===== config.mk =====
export PLATFORM = ihp-sg13g2
export DESIGN_NAME = alen_ctrl_flat
export DESIGN_NICKNAME = d
export VERILOG_FILES = /design/src/rtl/alen_ctrl_if.sv /design/src/rtl/alen_ctrl.sv /design/src/flat_wrapper.sv
export SDC_FILE = /design/constraint.sdc
export NUM_CORES = 1
export LEC_CHECK = 0
export ABC_AREA = 0
export ABC_CLOCK_PERIOD_IN_PS = 1450
export BUFFER_PORTS_ARGS = -buffer_cell sg13g2_buf_2
export CAP_MARGIN = 20
export CORE_UTILIZATION = 30
export CTS_CLUSTER_SIZE = 7
export DETAILED_ROUTE_END_ITERATION = 16
export PLACE_DENSITY = 0.54
export SLEW_MARGIN = 15
export SYNTH_ARGS = -nofsm -noshare
export SYNTH_HDL_FRONTEND = slang
export SYNTH_SLANG_ARGS = --single-unit
export TNS_END_PERCENT = 1

===== constraint.sdc =====
create_clock -name clk -period 1.45 [get_ports clk]
set_clock_uncertainty 0.15 [all_clocks]
set_input_delay 0.2175 -clock clk [delete_from_list [all_inputs] [get_ports clk]]
set_output_delay 0.2175 -clock clk [all_outputs]
set_load 0.02 [all_outputs]

===== src/rtl/alen_ctrl_if.sv =====
// Bundle of the two requester handshakes (allocation, lookup) and the
// array length store port used by alen_ctrl.
// "master" is the side that raises requests and models the store.
// "slave" is the controller.
interface alen_ctrl_if;

  // Command word presented to the array length store.
  // Write mode is mode = 1. Search mode is mode = 0.
  typedef struct packed {
    logic        mode;
    logic [31:0] addr;
    logic [31:0] len;
  } astore_in_bus_t;

  // allocation path
  logic           alloc_req;
  logic [31:0]    alloc_addr;
  logic [31:0]    alloc_len;
  logic           alloc_ack;

  // lookup path
  logic           look_req;
  logic [31:0]    look_addr;
  logic           look_valid;
  logic           look_found;
  logic [31:0]    look_len;

  // store port
  astore_in_bus_t st_out;
  logic           st_restart;
  logic           st_found;
  logic           st_finished;
  logic [31:0]    st_len;

  modport master (
    output alloc_req, alloc_addr, alloc_len,
    output look_req, look_addr,
    output st_found, st_finished, st_len,
    input  alloc_ack, look_valid, look_found, look_len,
    input  st_out, st_restart
  );

  modport slave (
    input  alloc_req, alloc_addr, alloc_len,
    input  look_req, look_addr,
    input  st_found, st_finished, st_len,
    output alloc_ack, look_valid, look_found, look_len,
    output st_out, st_restart
  );

endinterface


===== src/rtl/alen_ctrl.sv =====
// alen_ctrl: shares the array length store between the allocation path
// (records a length) and the lookup path (queries a length).
// Requests are arbitrated round-robin and served one at a time.
// A lookup re-arms the store's search engine, then searches.
// Because the store only ever reports hits, every search is bounded by
// TIMEOUT cycles.
// Every output is a register. Output values are computed from the next
// state, so the request inputs never reach an output combinationally.
module alen_ctrl #(
  parameter int TIMEOUT = 64
) (
  input  logic     clk,
  input  logic     r,
  alen_ctrl_if.slave bus,
  output logic     busy
);

  localparam int             CNT_W    = (TIMEOUT > 2) ? $clog2(TIMEOUT) : 1;
  localparam logic [CNT_W-1:0] CNT_LAST = CNT_W'(TIMEOUT - 1);
  localparam logic [CNT_W-1:0] CNT_ONE  = CNT_W'(1);

  typedef enum logic [2:0] {
    IDLE   = 3'd0,
    WRITE  = 3'd1,
    ARM    = 3'd2,
    SEARCH = 3'd3,
    DONE   = 3'd4
  } state_t;

  state_t           state_r;
  state_t           next_s;

  // 1: the lookup path was served last, so alloc wins the next tie.
  logic             last_lookup_r;

  logic [31:0]      addr_r;
  logic [31:0]      len_r;
  logic [31:0]      addr_next_s;
  logic [31:0]      len_next_s;

  logic [CNT_W-1:0] cnt_r;
  logic             hit_s;
  logic             timeout_s;

  logic             found_r;
  logic [31:0]      res_len_r;

  logic             alloc_ack_r;
  logic             look_valid_r;
  logic             st_restart_r;
  logic             busy_r;
  logic [64:0]      st_out_r;
  logic [64:0]      st_out_next_s;

  // Next-state decode: arbitration in IDLE, search termination in SEARCH.
  always_comb begin
    next_s      = state_r;
    addr_next_s = addr_r;
    len_next_s  = len_r;
    // A finished flag without a hit means nothing; only a real hit ends early.
    hit_s       = bus.st_finished & bus.st_found;
    timeout_s   = (cnt_r == CNT_LAST);
    case (state_r)
      IDLE: begin
        if (bus.alloc_req && (!bus.look_req || last_lookup_r)) begin
          next_s      = WRITE;
          addr_next_s = bus.alloc_addr;
          len_next_s  = bus.alloc_len;
        end else if (bus.look_req) begin
          next_s      = ARM;
          addr_next_s = bus.look_addr;
          len_next_s  = 32'd0;
        end else begin
          next_s      = IDLE;
        end
      end
      WRITE: begin
        next_s = IDLE;
      end
      ARM: begin
        next_s = SEARCH;
      end
      SEARCH: begin
        // A hit and the timeout can coincide; both go to DONE, and the
        // result registers give priority to the hit.
        if (hit_s || timeout_s) begin
          next_s = DONE;
        end else begin
          next_s = SEARCH;
        end
      end
      DONE: begin
        next_s = IDLE;
      end
      default: begin
        next_s = IDLE;
      end
    endcase
  end

  // Store command for the state about to be entered. It is registered
  // below, so it lines up with that state.
  always_comb begin
    st_out_next_s = 65'd0;
    case (next_s)
      WRITE: begin
        st_out_next_s = {1'b1, addr_next_s, len_next_s};
      end
      ARM, SEARCH: begin
        st_out_next_s = {1'b0, addr_next_s, 32'd0};
      end
      default: begin
        st_out_next_s = 65'd0;
      end
    endcase
  end

  // State register and registered output decode.
  always_ff @(posedge clk) begin
    if (r) begin
      state_r      <= IDLE;
      alloc_ack_r  <= 1'b0;
      look_valid_r <= 1'b0;
      st_restart_r <= 1'b0;
      busy_r       <= 1'b0;
      st_out_r     <= 65'd0;
    end else begin
      state_r      <= next_s;
      alloc_ack_r  <= (next_s == WRITE);
      look_valid_r <= (next_s == DONE);
      st_restart_r <= (next_s == ARM);
      busy_r       <= (next_s != IDLE);
      st_out_r     <= st_out_next_s;
    end
  end

  // Capture the granted request's address/length on the grant edge.
  always_ff @(posedge clk) begin
    if (r) begin
      addr_r <= 32'd0;
      len_r  <= 32'd0;
    end else begin
      addr_r <= addr_next_s;
      len_r  <= len_next_s;
    end
  end

  // Round-robin memory: whoever finished last loses the next tie.
  always_ff @(posedge clk) begin
    if (r) begin
      last_lookup_r <= 1'b1;
    end else if (state_r == WRITE) begin
      last_lookup_r <= 1'b0;
    end else if (state_r == DONE) begin
      last_lookup_r <= 1'b1;
    end else begin
      last_lookup_r <= last_lookup_r;
    end
  end

  // Search timeout counter. It is cleared while arming. It is compared
  // before it increments, so it never wraps.
  always_ff @(posedge clk) begin
    if (r) begin
      cnt_r <= '0;
    end else if (state_r == ARM) begin
      cnt_r <= '0;
    end else if ((state_r == SEARCH) && !hit_s && !timeout_s) begin
      cnt_r <= cnt_r + CNT_ONE;
    end else begin
      cnt_r <= cnt_r;
    end
  end

  // Lookup result registers. They hold their value between results.
  always_ff @(posedge clk) begin
    if (r) begin
      found_r   <= 1'b0;
      res_len_r <= 32'd0;
    end else if ((state_r == SEARCH) && hit_s) begin
      found_r   <= 1'b1;
      res_len_r <= bus.st_len;
    end else if ((state_r == SEARCH) && timeout_s) begin
      found_r   <= 1'b0;
      res_len_r <= 32'd0;
    end else begin
      found_r   <= found_r;
      res_len_r <= res_len_r;
    end
  end

  assign bus.alloc_ack  = alloc_ack_r;
  assign bus.look_valid = look_valid_r;
  assign bus.look_found = found_r;
  assign bus.look_len   = res_len_r;
  assign bus.st_out     = st_out_r;
  assign bus.st_restart = st_restart_r;
  assign busy           = busy_r;

endmodule


===== src/flat_wrapper.sv =====
// flat-port wrapper written by rule: the top's interface ports become plain ports
module alen_ctrl_flat 
#(
  parameter int TIMEOUT = 64
)
  (clk, r, busy, bus_alloc_req, bus_alloc_addr, bus_alloc_len, bus_look_req, bus_look_addr, bus_st_found, bus_st_finished, bus_st_len, bus_alloc_ack, bus_look_valid, bus_look_found, bus_look_len, bus_st_out, bus_st_restart);
  alen_ctrl_if bus_i ();
  input  logic clk;
  input  logic r;
  output logic busy;
  input wire logic [$bits(bus_i.alloc_req)-1:0] bus_alloc_req;
  input wire logic [$bits(bus_i.alloc_addr)-1:0] bus_alloc_addr;
  input wire logic [$bits(bus_i.alloc_len)-1:0] bus_alloc_len;
  input wire logic [$bits(bus_i.look_req)-1:0] bus_look_req;
  input wire logic [$bits(bus_i.look_addr)-1:0] bus_look_addr;
  input wire logic [$bits(bus_i.st_found)-1:0] bus_st_found;
  input wire logic [$bits(bus_i.st_finished)-1:0] bus_st_finished;
  input wire logic [$bits(bus_i.st_len)-1:0] bus_st_len;
  output wire logic [$bits(bus_i.alloc_ack)-1:0] bus_alloc_ack;
  output wire logic [$bits(bus_i.look_valid)-1:0] bus_look_valid;
  output wire logic [$bits(bus_i.look_found)-1:0] bus_look_found;
  output wire logic [$bits(bus_i.look_len)-1:0] bus_look_len;
  output wire logic [$bits(bus_i.st_out)-1:0] bus_st_out;
  output wire logic [$bits(bus_i.st_restart)-1:0] bus_st_restart;
  assign bus_i.alloc_req = bus_alloc_req;
  assign bus_i.alloc_addr = bus_alloc_addr;
  assign bus_i.alloc_len = bus_alloc_len;
  assign bus_i.look_req = bus_look_req;
  assign bus_i.look_addr = bus_look_addr;
  assign bus_i.st_found = bus_st_found;
  assign bus_i.st_finished = bus_st_finished;
  assign bus_i.st_len = bus_st_len;
  assign bus_alloc_ack = bus_i.alloc_ack;
  assign bus_look_valid = bus_i.look_valid;
  assign bus_look_found = bus_i.look_found;
  assign bus_look_len = bus_i.look_len;
  assign bus_st_out = bus_i.st_out;
  assign bus_st_restart = bus_i.st_restart;
  alen_ctrl #(.TIMEOUT(TIMEOUT)) u_core (.clk(clk), .r(r), .bus(bus_i), .busy(busy));
endmodule

======== Word-level counts from Yosys, hierarchy flattened ========
Index checks and enable logic that the tools add are counted.
word-level totals
  flip-flop bits (word level) ............. 176
  input port bits ......................... 134
  logic and storage cells ................. 56
  output and inout port bits .............. 102
operators by class
  add/sub/neg operators ................... 1
  reductions and logical operators ........ 16
  bitwise gates (word level) .............. 1
  mux-type cells .......................... 17
  equal/unequal tests ..................... 9
operators with widths
  operator               count
  $mux W32               8
  $pmux W65 S2           1
  $eq A3 B2 Y1 const B   4
  $pmux W3 S3            1
  $add A6 B1 Y6 const B  1
  $eq A3 B1 Y1 const B   2
  $eq A3 B3 Y1 const B   2
  $eq A6 B6 Y1 const B   1
  $mux W3                2
  $logic_and A1 B1 Y1    5
  $mux W1                4
  $reduce_bool A2 Y1     2
  $reduce_or A2 Y1       2
  $logic_not A1 Y1       3
  $logic_not A3 Y1       1
  $reduce_bool A3 Y1     1
  $logic_or A1 B1 Y1     2
  $mux W2                1
  $and A1 B1 Y1          1

======== Logic depth before layout (Yosys ltp) ========
Gate-level depths: netlist of run 1.
  depth after elaboration ................. 8
  depth in mapped cells ................... 6
  depth with buffers taken out ............ 4

======== Least setup slack after synthesis of run 1 ========
No wires, ideal clock.
  kind .................................... register -> register
  from .................................... reg u_core.state_r[2]
  to ...................................... reg u_core.st_out_r[10], in the netlist u_core.bus.st_out[10]
  slack ................................... 0.271 ns
  cell stages (with the launch flop) ...... 7
  buffers on the path ..................... 2
  required time ........................... 1.184 ns
  period minus slack after synthesis ...... 1.179 ns
  data arrival time ....................... 0.913 ns
  library setup time ...................... 0.116 ns
  path through ............................ dfrbpq_1 > nor3_2 > nand3_1 > buf_2 > nor2_2 > buf_8 > and2_1
on the way
  longest elaborated chain between the ends .. 5
  elaborated cells between the ends (all ways) .. 10
  those cells by class .................... 5 x eq/ne; 3 x mux; 2 x reduce/logical
ends and longest elaborated chain
  element                                           line              RTL
  start, declared                                   alen_ctrl.sv:30   state_t state_r;
  start signal, assigned                            alen_ctrl.sv:128  state_r <= next_s;
  $eq A3 B2 Y1 or $logic_not A3 Y1 (tied branches)  alen_ctrl.sv:63   case (state_r)
  $pmux W3 S3                                       alen_ctrl.sv:63
  $eq A3 B2 Y1                                      alen_ctrl.sv:105  case (next_s)
  $reduce_or A2 Y1                                  alen_ctrl.sv:105
  $pmux W65 S2 *                                    alen_ctrl.sv:105
  end signal, assigned                              alen_ctrl.sv:133  st_out_r <= st_out_next_s;
  end, declared                                     alen_ctrl.sv:52   logic [64:0] st_out_r;
Mark *: on every way between the ends. The rest lies on a longest branch, timed or not.
A chain may end at the register's enable or synchronous reset.

======== Worst setup path in the final report of run 1 ========
  from .................................... reg u_core.cnt_r[2]
  to ...................................... reg u_core.res_len_r[15], in the netlist u_core.bus.look_len[15]
on the way
  longest elaborated chain between the ends .. 3
ends and longest elaborated chain
  element                       line              RTL
  start, declared               alen_ctrl.sv:41   logic [CNT_W-1:0] cnt_r;
  start signal, assigned        alen_ctrl.sv:169  cnt_r <= cnt_r + CNT_ONE;
  start signal, assigned        alen_ctrl.sv:171  cnt_r <= cnt_r;
  $eq A6 B6 Y1                  alen_ctrl.sv:62   timeout_s = (cnt_r == CNT_LAST);
  $logic_and A1 B1 Y1           alen_ctrl.sv:183  end else if ((state_r == SEARCH) && timeout_s) begin
  $reduce_bool A2 Y1 (no line)  n/a
  end signal, assigned          alen_ctrl.sv:182  res_len_r <= bus.st_len;
  end signal, assigned          alen_ctrl.sv:188  res_len_r <= res_len_r;
  end, declared                 alen_ctrl.sv:46   logic [31:0] res_len_r;
No other way between the ends.

==> summary.txt, run 1 <==
syn_area_per_cell: 19.7 um^2
Final Hold Viols: 0
Crit Path Class: flop to flop
Switch Pwr: 2.04 mW
Final HPWL DP: 19600 um
Pre-antenna DRT Iters: 4
fillers: 1927
Tightest Hold Check Type: primary input to flop
Final period util: 0.912
worst-path maximum fanout: 8
n_diodes: 0
hold depth: 4
Gate Count Post-Synth: 531
time the worst path needs with I/O delays and setup: 1.32 ns
endpoints failing setup: 0
Post-Route WL: 27100 um
nature of the critical path startpoint: flop
proportion of layout cells with a drive suffix above 1: 0.280
max-slew violation count: 0
Clk pwr share: 0.407
Chip Height: 222 um
Starting Density: 0.304
RR Endpoint: u_core.bus.look_len[15]
Clock transition at path regs: 0.03 ns
Ports: 236
clock buffer depth: 3
Least-Margin Pin Slew: 0.272 ns
worst vdd ir: 0.00529 V
WP data arrival: 1.41 ns
row cnt: 49
library cells used by synthesis: 28
first-pass GRT wire length: 40900 um
Final #Nets: 1250
Overflow after GRT: 0
core area: 34500 um^2
Final ANT Viol Nets: 0
max_slew headroom: 0.891
combinational fraction of design power: 0.095
vias per cell: 4.80
Setup TNS: 0 ns
Worst Hold End: u_core.cnt_r[0]
CTS buffer count: 49
root buffer cell: buf_8
WL/cell: 24.0 um
sw frac: 0.176
GRT Total Usage: 0.0732
P per Cell Area: 661 nW/um^2
cell area after synthesis: 10500 um^2
CTS H-tree lvls: 5
outcome: complete, but fails checks
reg2reg start: u_core.cnt_r[2]
Die Span X: 222 um
Total Power: 11.6 mW
Int Power: 9.57 mW
CTS tree: done
failing checks: max-fanout violations
Area Growth Syn to Fin: 67.7%
reg2reg path depth: 6
Lkg Pwr: 1200 nW
vias in the first global route: 5912
drc violations: 0
die area: 49200 um^2
post-CTS setup buffers: 0
crit path capture type: flop
initial antenna violation count: 0
largest net degree at the start of global routing: 17
via count: 5421
CTS Sinks: 143
# Max-Cap Violations: 0
CP startpoint: u_core.cnt_r[2]
Syn. warnings: 1
worst skew pair latency: 0.37 ns
gp weighted congestion: 0.566
register area share after synthesis: 0.668
Worst EP required: 1.54 ns
Fmax: 0.756 GHz
Tapcell Cnt: 0
unrepaired setup endpoints after global routing: no
DRT iter0 DRCs: 277
reg-to-reg slack, setup: 0.13 ns
sequential power share: 0.498
pins over their fanout limit: 1
flops & latches, synth: 143
hold_sp: bus_st_finished
IO buf count: 235
power groups by stage:
stage	Combinational [mW]	Clock, mW	Sequential, mW
6_report	1.10	4.73	5.78
5_1_grt	1.21	5.03	5.79
4_1_cts	1.10	4.82	5.78
3_5_place_dp	0.880	0	5.82
3_3_place_gp	0.877	0	5.82
2_1_floorplan	0.395	0	5.91
cells in the final DEF, fill, tap and decap left out, types with 2 or more instances in the layout:
master and instances:
a21o_1 2, a21oi_1 40, and2_1 35, and3_1 4
buf_1 39, buf_16 16, buf_2 251, buf_4 6
buf_8 37, dfrbpq_1 143, dlygate4sd3_1 129, inv_1 20
nand2_1 37, nand3_1 4, nor2_1 103, nor2_2 2
nor2b_1 2, nor3_1 5, nor4_1 64, o21ai_1 36
tiehi 143
cells in the mapped netlist:
library cell  instances  area (um^2)
tiehi                 1         7.26
nor2b_2               1         12.7
nand2b_1              1         9.07
a221oi_1              1         14.5
xnor2_1               1         14.5
buf_8                 6          142
a21oi_2               1         14.5
and3_1                4         50.8
nor2_1              104          755
nand2_1              37          269
nor2_2                1         10.9
nor3_1                5         45.4
nand4_1               1         10.9
nor4_1               65          708
a21oi_1              40          363
and2_1               35          318
and4_1                1         14.5
buf_2                11         99.8
nand3_1               4         36.3
buf_1                20          145
inv_1                 5         27.2
a21o_1                2         25.4
nor2b_1               2         18.1
or2_1                 1         9.07
nor3_2                1         16.3
dfrbpq_1            143         7010
nand3b_1              1         12.7
o21ai_1              36          327
sequential cells by signal, indices dropped and copies added, names as in the netlist:
register               flops
u_core.bus.look_found      1
u_core.bus.st_restart      1
u_core.addr_r             32
u_core.cnt_r               6
u_core.state_r             3
u_core.bus.alloc_ack       1
u_core.bus.look_len       32
u_core.busy                1
u_core.bus.st_out         65
u_core.last_lookup_r       1
cells by family after synthesis:
| kind of cell | synth area share |
|---|---|
| and+or+nand+nor | 0.219 |
| DFF | 0.668 |
| AOI/OAI and AO/OA | 0.0710 |
| buffers and inverters | 0.0395 |
| xor gates and xnor gates | 0.00139 |
| other | 0.000693 |
worst max-delay path: stages (launching register included):
cell and delay (ns):
dfrbpq_1 0.22, and4_1 0.24, a21oi_2 0.14, buf_4 0.13, buf_4 0.10, o21ai_1 0.13, a21oi_1 0.09
layer usage:
metal	wire (um)	global-route usage
Metal2	14500	0.175
Metal3	12400	0.122
Metal4	164	0.000357
Metal5	0	0
layout make-up:
| cell class | count | area [um^2] | share of cell area |
|---|---|---|---|
| sequential | 143 | 7010 | 0.399 |
| multi-input combinational | 345 | 3070 | 0.175 |
| inverter | 5 | 27.2 | 0.00155 |
| clock buffer | 49 | 1500 | 0.0856 |
| clock inverter | 15 | 81.6 | 0.00465 |
| tie | 143 | 1040 | 0.0591 |
| timing repair buffer | 429 | 4850 | 0.276 |
timing repair:
item                       in CTS  in global routing
gates resized for setup         0                  3
hold buffers                  129                  0
hold endpoints to repair      130                  0
setup endpoints to repair       0                  2
stage by stage:
stage	setup WS (ns)	cells	utilization	cell area, um^2	hold slack, ns
finish	0.127	1129	0.509	17600	0.0174
floorplan	0.271	673	-	11500	0.120
CTS	0.108	1129	0.509	17600	0.00358
global route	0.00292	1129	0.509	17600	0.0172
global placement	0.00991	936	0.402	13900	0.137
detailed placement	0.0274	936	0.402	13900	0.148
worst max-delay path by stage:
stage | end | cells after the start
floorplan | u_core.bus.st_out[10] | 6
global placement | u_core.bus.st_out[49] | 7
detailed placement | u_core.bus.st_out[40] | 7
CTS | u_core.bus.st_out[40] | 6
global route | u_core.bus.st_out[36] | 6
finish | u_core.bus.look_len[15] | 6
Power figures use the tool's default switching activity.
==> inputs of run 2 (changes only) <==
--- a/config.mk
+++ b/config.mk
@@ -9,10 +9,11 @@
 export ABC_CLOCK_PERIOD_IN_PS = 1450
 export BUFFER_PORTS_ARGS = -buffer_cell sg13g2_buf_2
 export CAP_MARGIN = 20
-export CORE_UTILIZATION = 30
+export CORE_UTILIZATION = 49
+export CTS_BUF_LIST = sg13g2_buf_8 sg13g2_buf_16
 export CTS_CLUSTER_SIZE = 7
 export DETAILED_ROUTE_END_ITERATION = 16
-export PLACE_DENSITY = 0.54
+export PLACE_DENSITY = 0.82
 export SLEW_MARGIN = 15
 export SYNTH_ARGS = -nofsm -noshare
 export SYNTH_HDL_FRONTEND = slang
==> run 2 against run 1 <==
Effect of this change:
- the run ends with max-fanout violations, negative setup slack unresolved
- hold slack better by 0.0042 ns
- sequential share of layout area down 0.082 points
- maximum frequency down 19%
- global-route usage up 6.1 points
- flip-flop and latch count unchanged
- worst setup slack worse by 0.30 ns
- register-to-register slack worse by 0.30 ns
- routed wire length up 32%
- via count up 20%
- critical path depth unchanged
- first-iteration DRC count up 110%
- utilization up 33 points
- highest routed layer unchanged
==> summary.txt, run 2 (synthesized netlist as in run 1, its figures left out) <==
outcome: complete, but fails checks
failing checks: max-fanout violations, negative setup slack
hold depth: 4
CTS H-tree lvls: 5
CTS buffer count: 49
Lkg Pwr: 396 nW
pins over their fanout limit: 1
reg2reg path depth: 6
Setup TNS: -0.663 ns
# Max-Cap Violations: 0
P per Cell Area: 673 nW/um^2
Area Growth Syn to Fin: 68.0%
endpoints failing setup: 26
Clk pwr share: 0.407
DRT iter0 DRCs: 579
sequential power share: 0.489
max_slew headroom: 0.874
commonest non-fill, non-tap cell in the layout: buf_2
unrepaired setup endpoints after global routing: yes
Final HPWL DP: 18800 um
Tightest Hold Check Type: primary input to flop
die area: 32800 um^2
root buffer cell: buf_8
CTS Sinks: 143
CP max stage delay: 0.30 ns
core area: 21000 um^2
row cnt: 38
Crit Path Class: flop to flop
time the worst path needs with I/O delays and setup: 1.63 ns
crit path cell chain: nor3_2 > nor2b_2 > buf_2 > buf_1 > nor2_1 > nor4_1
Worst EP required: 1.45 ns
max-slew violation count: 0
Ports: 236
Clock transition at path regs: 0.03 ns
setup ws final: -0.177 ns
CTS tree: done
combinational fraction of design power: 0.104
Final #Nets: 1247
Total Power: 11.9 mW
WP data arrival: 1.63 ns
Layout Utilization: 0.840
Fmax: 0.615 GHz
vias per cell: 5.79
Pre-antenna DRT Iters: 5
final hold slack: 0.0217 ns
worst-path maximum fanout: 7
n_diodes: 0
slowest CP cell: nor4_1
Switch Pwr: 2.28 mW
fillers: 656
worst skew pair latency: 0.36 ns
Starting Density: 0.500
worst vdd ir: 0.0103 V
Chip Height: 181 um
Final Hold Viols: 0
Int Power: 9.57 mW
WL/cell: 31.8 um
clock buffer depth: 3
Die Span X: 181 um
Bufs and invs on worst path: 2
drc violations: 0
Final ANT Viol Nets: 0
Final period util: 1.12
Tapcell Cnt: 0
crit path capture type: flop
GRT Total Usage: 0.134
gp weighted congestion: 0.581
Post-Route WL: 35800 um
Crit path depth: 6
proportion of layout cells with a drive suffix above 1: 0.284
Overflow after GRT: 0
IO buf count: 235
Least-Margin Pin Slew: 0.317 ns
first-pass GRT wire length: 49100 um
nature of the critical path startpoint: flop
sw frac: 0.193
largest net degree at the start of global routing: 17
via count: 6521
max FFs per register: 65
vias in the first global route: 6301
CP top delay family: simple AND/OR/NAND/NOR gates
initial antenna violation count: 0
leading cell types in the layout, fill and taps excluded: buf_2, dfrbpq_1, tiehi, dlygate4sd3_1, nor2_1
## run 2: power groups by stage
stage	logic, mW	registers, mW	clock network, mW
floorplan	0.395	5.91	0
global placement	0.832	5.81	0
finish	1.24	5.80	4.82
global route	1.31	5.81	5.03
detailed placement	0.851	5.82	0
CTS	1.08	5.78	4.74
## run 2: repair_timing
| item | CTS | global route |
|---|---|---|
| setup buffers | 0 | 3 |
| endpoints found under the hold margin | 131 | 0 |
| hold buffers | 130 | 0 |
| endpoints found under the setup margin | 0 | 88 |
| resized for setup | 0 | 17 |
## run 2: per-layer routing
layer	GRT usage	wire, um	up-vias
Metal2	0.374	18900	3074
Metal5	0	0	-
Metal4	0.0161	3670	0
Metal1	-	-	2980
Metal3	0.173	13200	467
## run 2: worst paths after layout
kind | start | to | slack [ns]
worst max register to register | u_core.state_r[2] | u_core.addr_r[18] | -0.18
worst min-delay path | bus_st_finished | u_core.cnt_r[0] | 0.02
worst min register to register | u_core.cnt_r[5] | u_core.cnt_r[5] | 0.15
worst max-delay path | u_core.state_r[2] | u_core.addr_r[18] | -0.18
## run 2: cell type report
cell class | count | area, um^2 | share of cell area
clock buffers | 49 | 1500 | 0.0854
clock inverters | 15 | 81.6 | 0.00464
inverters | 5 | 27.2 | 0.00155
multi-input cells | 345 | 3130 | 0.178
flip-flops and latches | 143 | 7010 | 0.398
tie cells | 143 | 1040 | 0.0589
repair buffers | 426 | 4830 | 0.274
## run 2: worst reg2reg max path: cells and delay by family (launching register included)
family | cells | stage delay (ns)
simple gates | 4 | 0.78
buf+inv | 2 | 0.25
flops | 1 | 0.23
## run 2: through the flow
stage               std cells  worst slack, ns  cell area (um^2)
floorplan                 673            0.271             11500
global placement          929            0.133             13800
detailed placement        929         -0.00550             13800
CTS                      1123           0.0417             17500
global route             1126           -0.174             17600
finish                   1126           -0.177             17600
==> inputs of run 3 (changes only) <==
--- a/config.mk
+++ b/config.mk
@@ -6,7 +6,7 @@
 export NUM_CORES = 1
 export LEC_CHECK = 0
 export ABC_AREA = 0
-export ABC_CLOCK_PERIOD_IN_PS = 1450
+export ABC_CLOCK_PERIOD_IN_PS = 1700
 export BUFFER_PORTS_ARGS = -buffer_cell sg13g2_buf_2
 export CAP_MARGIN = 20
 export CORE_UTILIZATION = 49
==> constraint.sdc (replaced) <==
create_clock -name clk -period 1.7 [get_ports clk]
set_clock_uncertainty 0.15 [all_clocks]
set_input_delay 0.255 -clock clk [delete_from_list [all_inputs] [get_ports clk]]
set_output_delay 0.255 -clock clk [all_outputs]
set_load 0.02 [all_outputs]
==> run 3 against run 2 <==
Effect of this change:
- the run ends with max-fanout violations unresolved
- routed wire length is 7.5% lower
- design area shrank 1.7%
- count of clock-buffer cells in the layout did not move
- die area unchanged
- global-route usage barely moved
- cell count fell by 0.89%
- first-iteration DRC count decreased by 18%
- worst setup slack gained 0.26 ns
- utilization decreased by 1.4 points
- combinational power fell by 21%
==> summary.txt, run 3 (synthesized netlist as in run 1, its figures left out) <==
Total Power: 10.0 mW
Final ANT Viol Nets: 0
leading cell types in the layout, fill and taps excluded: buf_2, dfrbpq_1, tiehi, dlygate4sd3_1, nor2_1
unrepaired setup endpoints after global routing: no
max FFs per register: 65
Layout Utilization: 0.826
worst-path maximum fanout: 8
Overflow after GRT: 0
Least-Margin Pin Slew: 0.299 ns
vias in the first global route: 6223
row cnt: 38
Fmax: 0.620 GHz
crit path capture type: flop
pins over their fanout limit: 1
Ports: 236
P per Cell Area: 578 nW/um^2
# Max-Cap Violations: 0
IO buf count: 235
CTS H-tree lvls: 5
WL/cell: 29.6 um
Final period util: 0.949
worst skew pair latency: 0.36 ns
proportion of layout cells with a drive suffix above 1: 0.264
Crit Path Class: flop to flop
CTS Sinks: 143
vias per cell: 5.61
area post-placement: 13700 um^2
initial antenna violation count: 0
cts repair resizes: 0
Final Cell Area: 17300 um^2
failing checks: max-fanout violations
Tapcell Cnt: 0
fillers: 710
max-slew violation count: 0
largest net degree at the start of global routing: 17
core area: 21000 um^2
Starting Density: 0.500
first-pass GRT wire length: 49000 um
max_slew headroom: 0.881
time the worst path needs with I/O delays and setup: 1.61 ns
nature of the critical path startpoint: flop
Die Span X: 181 um
worst vdd ir: 0.0111 V
Lkg Pwr: 401 nW
Pre-antenna DRT Iters: 5
Final HPWL DP: 18600 um
CTS tree: done
register area: 7010 um^2
root buffer cell: buf_8
Final Hold Viols: 0
Chip Height: 181 um
Multi-input gate area: 3050 um^2
Worst EP required: 1.71 ns
outcome: complete, but fails checks
Clock transition at path regs: 0.03 ns
Final #Nets: 1237
endpoints failing setup: 0
commonest non-fill, non-tap cell in the layout: buf_2
GRT Total Usage: 0.134
gp weighted congestion: 0.581
DRT iter0 DRCs: 475
CTS buffer count: 49
Area Growth Syn to Fin: 65.1%
Setup TNS: 0 ns
via count: 6262
n_diodes: 0
die area: 32800 um^2
Tightest Hold Check Type: primary input to flop
Post-Route WL: 33100 um
drc violations: 0
WP data arrival: 1.62 ns
clock buffer depth: 3
[run 3: path summary, 6_finish.rpt]
| kind | startpoint | endpoint | slack, ns | depth (start not counted) |
|---|---|---|---|---|
| hold reg to reg | u_core.cnt_r[5] | u_core.cnt_r[5] | 0.14 | 2 |
| setup reg to reg | u_core.state_r[2] | u_core.addr_r[1] | 0.09 | 5 |
| setup / recovery | u_core.state_r[2] | u_core.addr_r[1] | 0.09 | 5 |
| hold / removal | bus_alloc_addr[26] | u_core.bus.st_out[58] | 0.02 | 3 |
[run 3: where the power goes]
| group | internal, mW | switching (mW) |
|---|---|---|
| clock network | 2.81 | 1.27 |
| registers | 4.88 | 0.0630 |
| logic | 0.437 | 0.540 |
[run 3: worst max-delay path, cell delays in order, from the launching register on]
cell      delay (ns)
dfrbpq_1        0.23
nor3_2          0.16
nor2b_2         0.25
buf_1           0.24
nor2_1          0.10
nor4_1          0.28
[run 3: stage by stage]
step | setup WS [ns] | std cells | hold WS (ns)
after floorplan | 0.521 | 673 | 0.120
after global placement | 0.315 | 928 | 0.135
after detailed placement | 0.249 | 928 | 0.139
after CTS | 0.224 | 1116 | 0.00278
after global routing | 0.0125 | 1116 | 0.0211
final | 0.0863 | 1116 | 0.0173
[run 3: layer usage]
| layer | vias up | GRT usage | wire length, um |
|---|---|---|---|
| Metal1 | 2955 | - | - |
| Metal3 | 352 | 0.176 | 12700 |
| Metal4 | 6 | 0.00970 | 2270 |
| Metal2 | 2949 | 0.374 | 18100 |
| Metal5 | - | 0 | 23 |
[run 3: repair_timing]
item / 4_1_cts / 5_1_grt
hold buffers: 124 / 0
hold endpoints to repair: 125 / 0
setup buffers: 0 / 0
setup endpoints to repair: 0 / 0
[run 3: cell type report]
| type | count | share of cell area |
|---|---|---|
| Tie cell | 143 | 0.0600 |
| Clock inverter | 15 | 0.00472 |
| Sequential cell | 143 | 0.405 |
| Multi-Input combinational cell | 345 | 0.176 |
| Timing Repair Buffer | 416 | 0.266 |
| Clock buffer | 49 | 0.0869 |
| Inverter | 5 | 0.00157 |
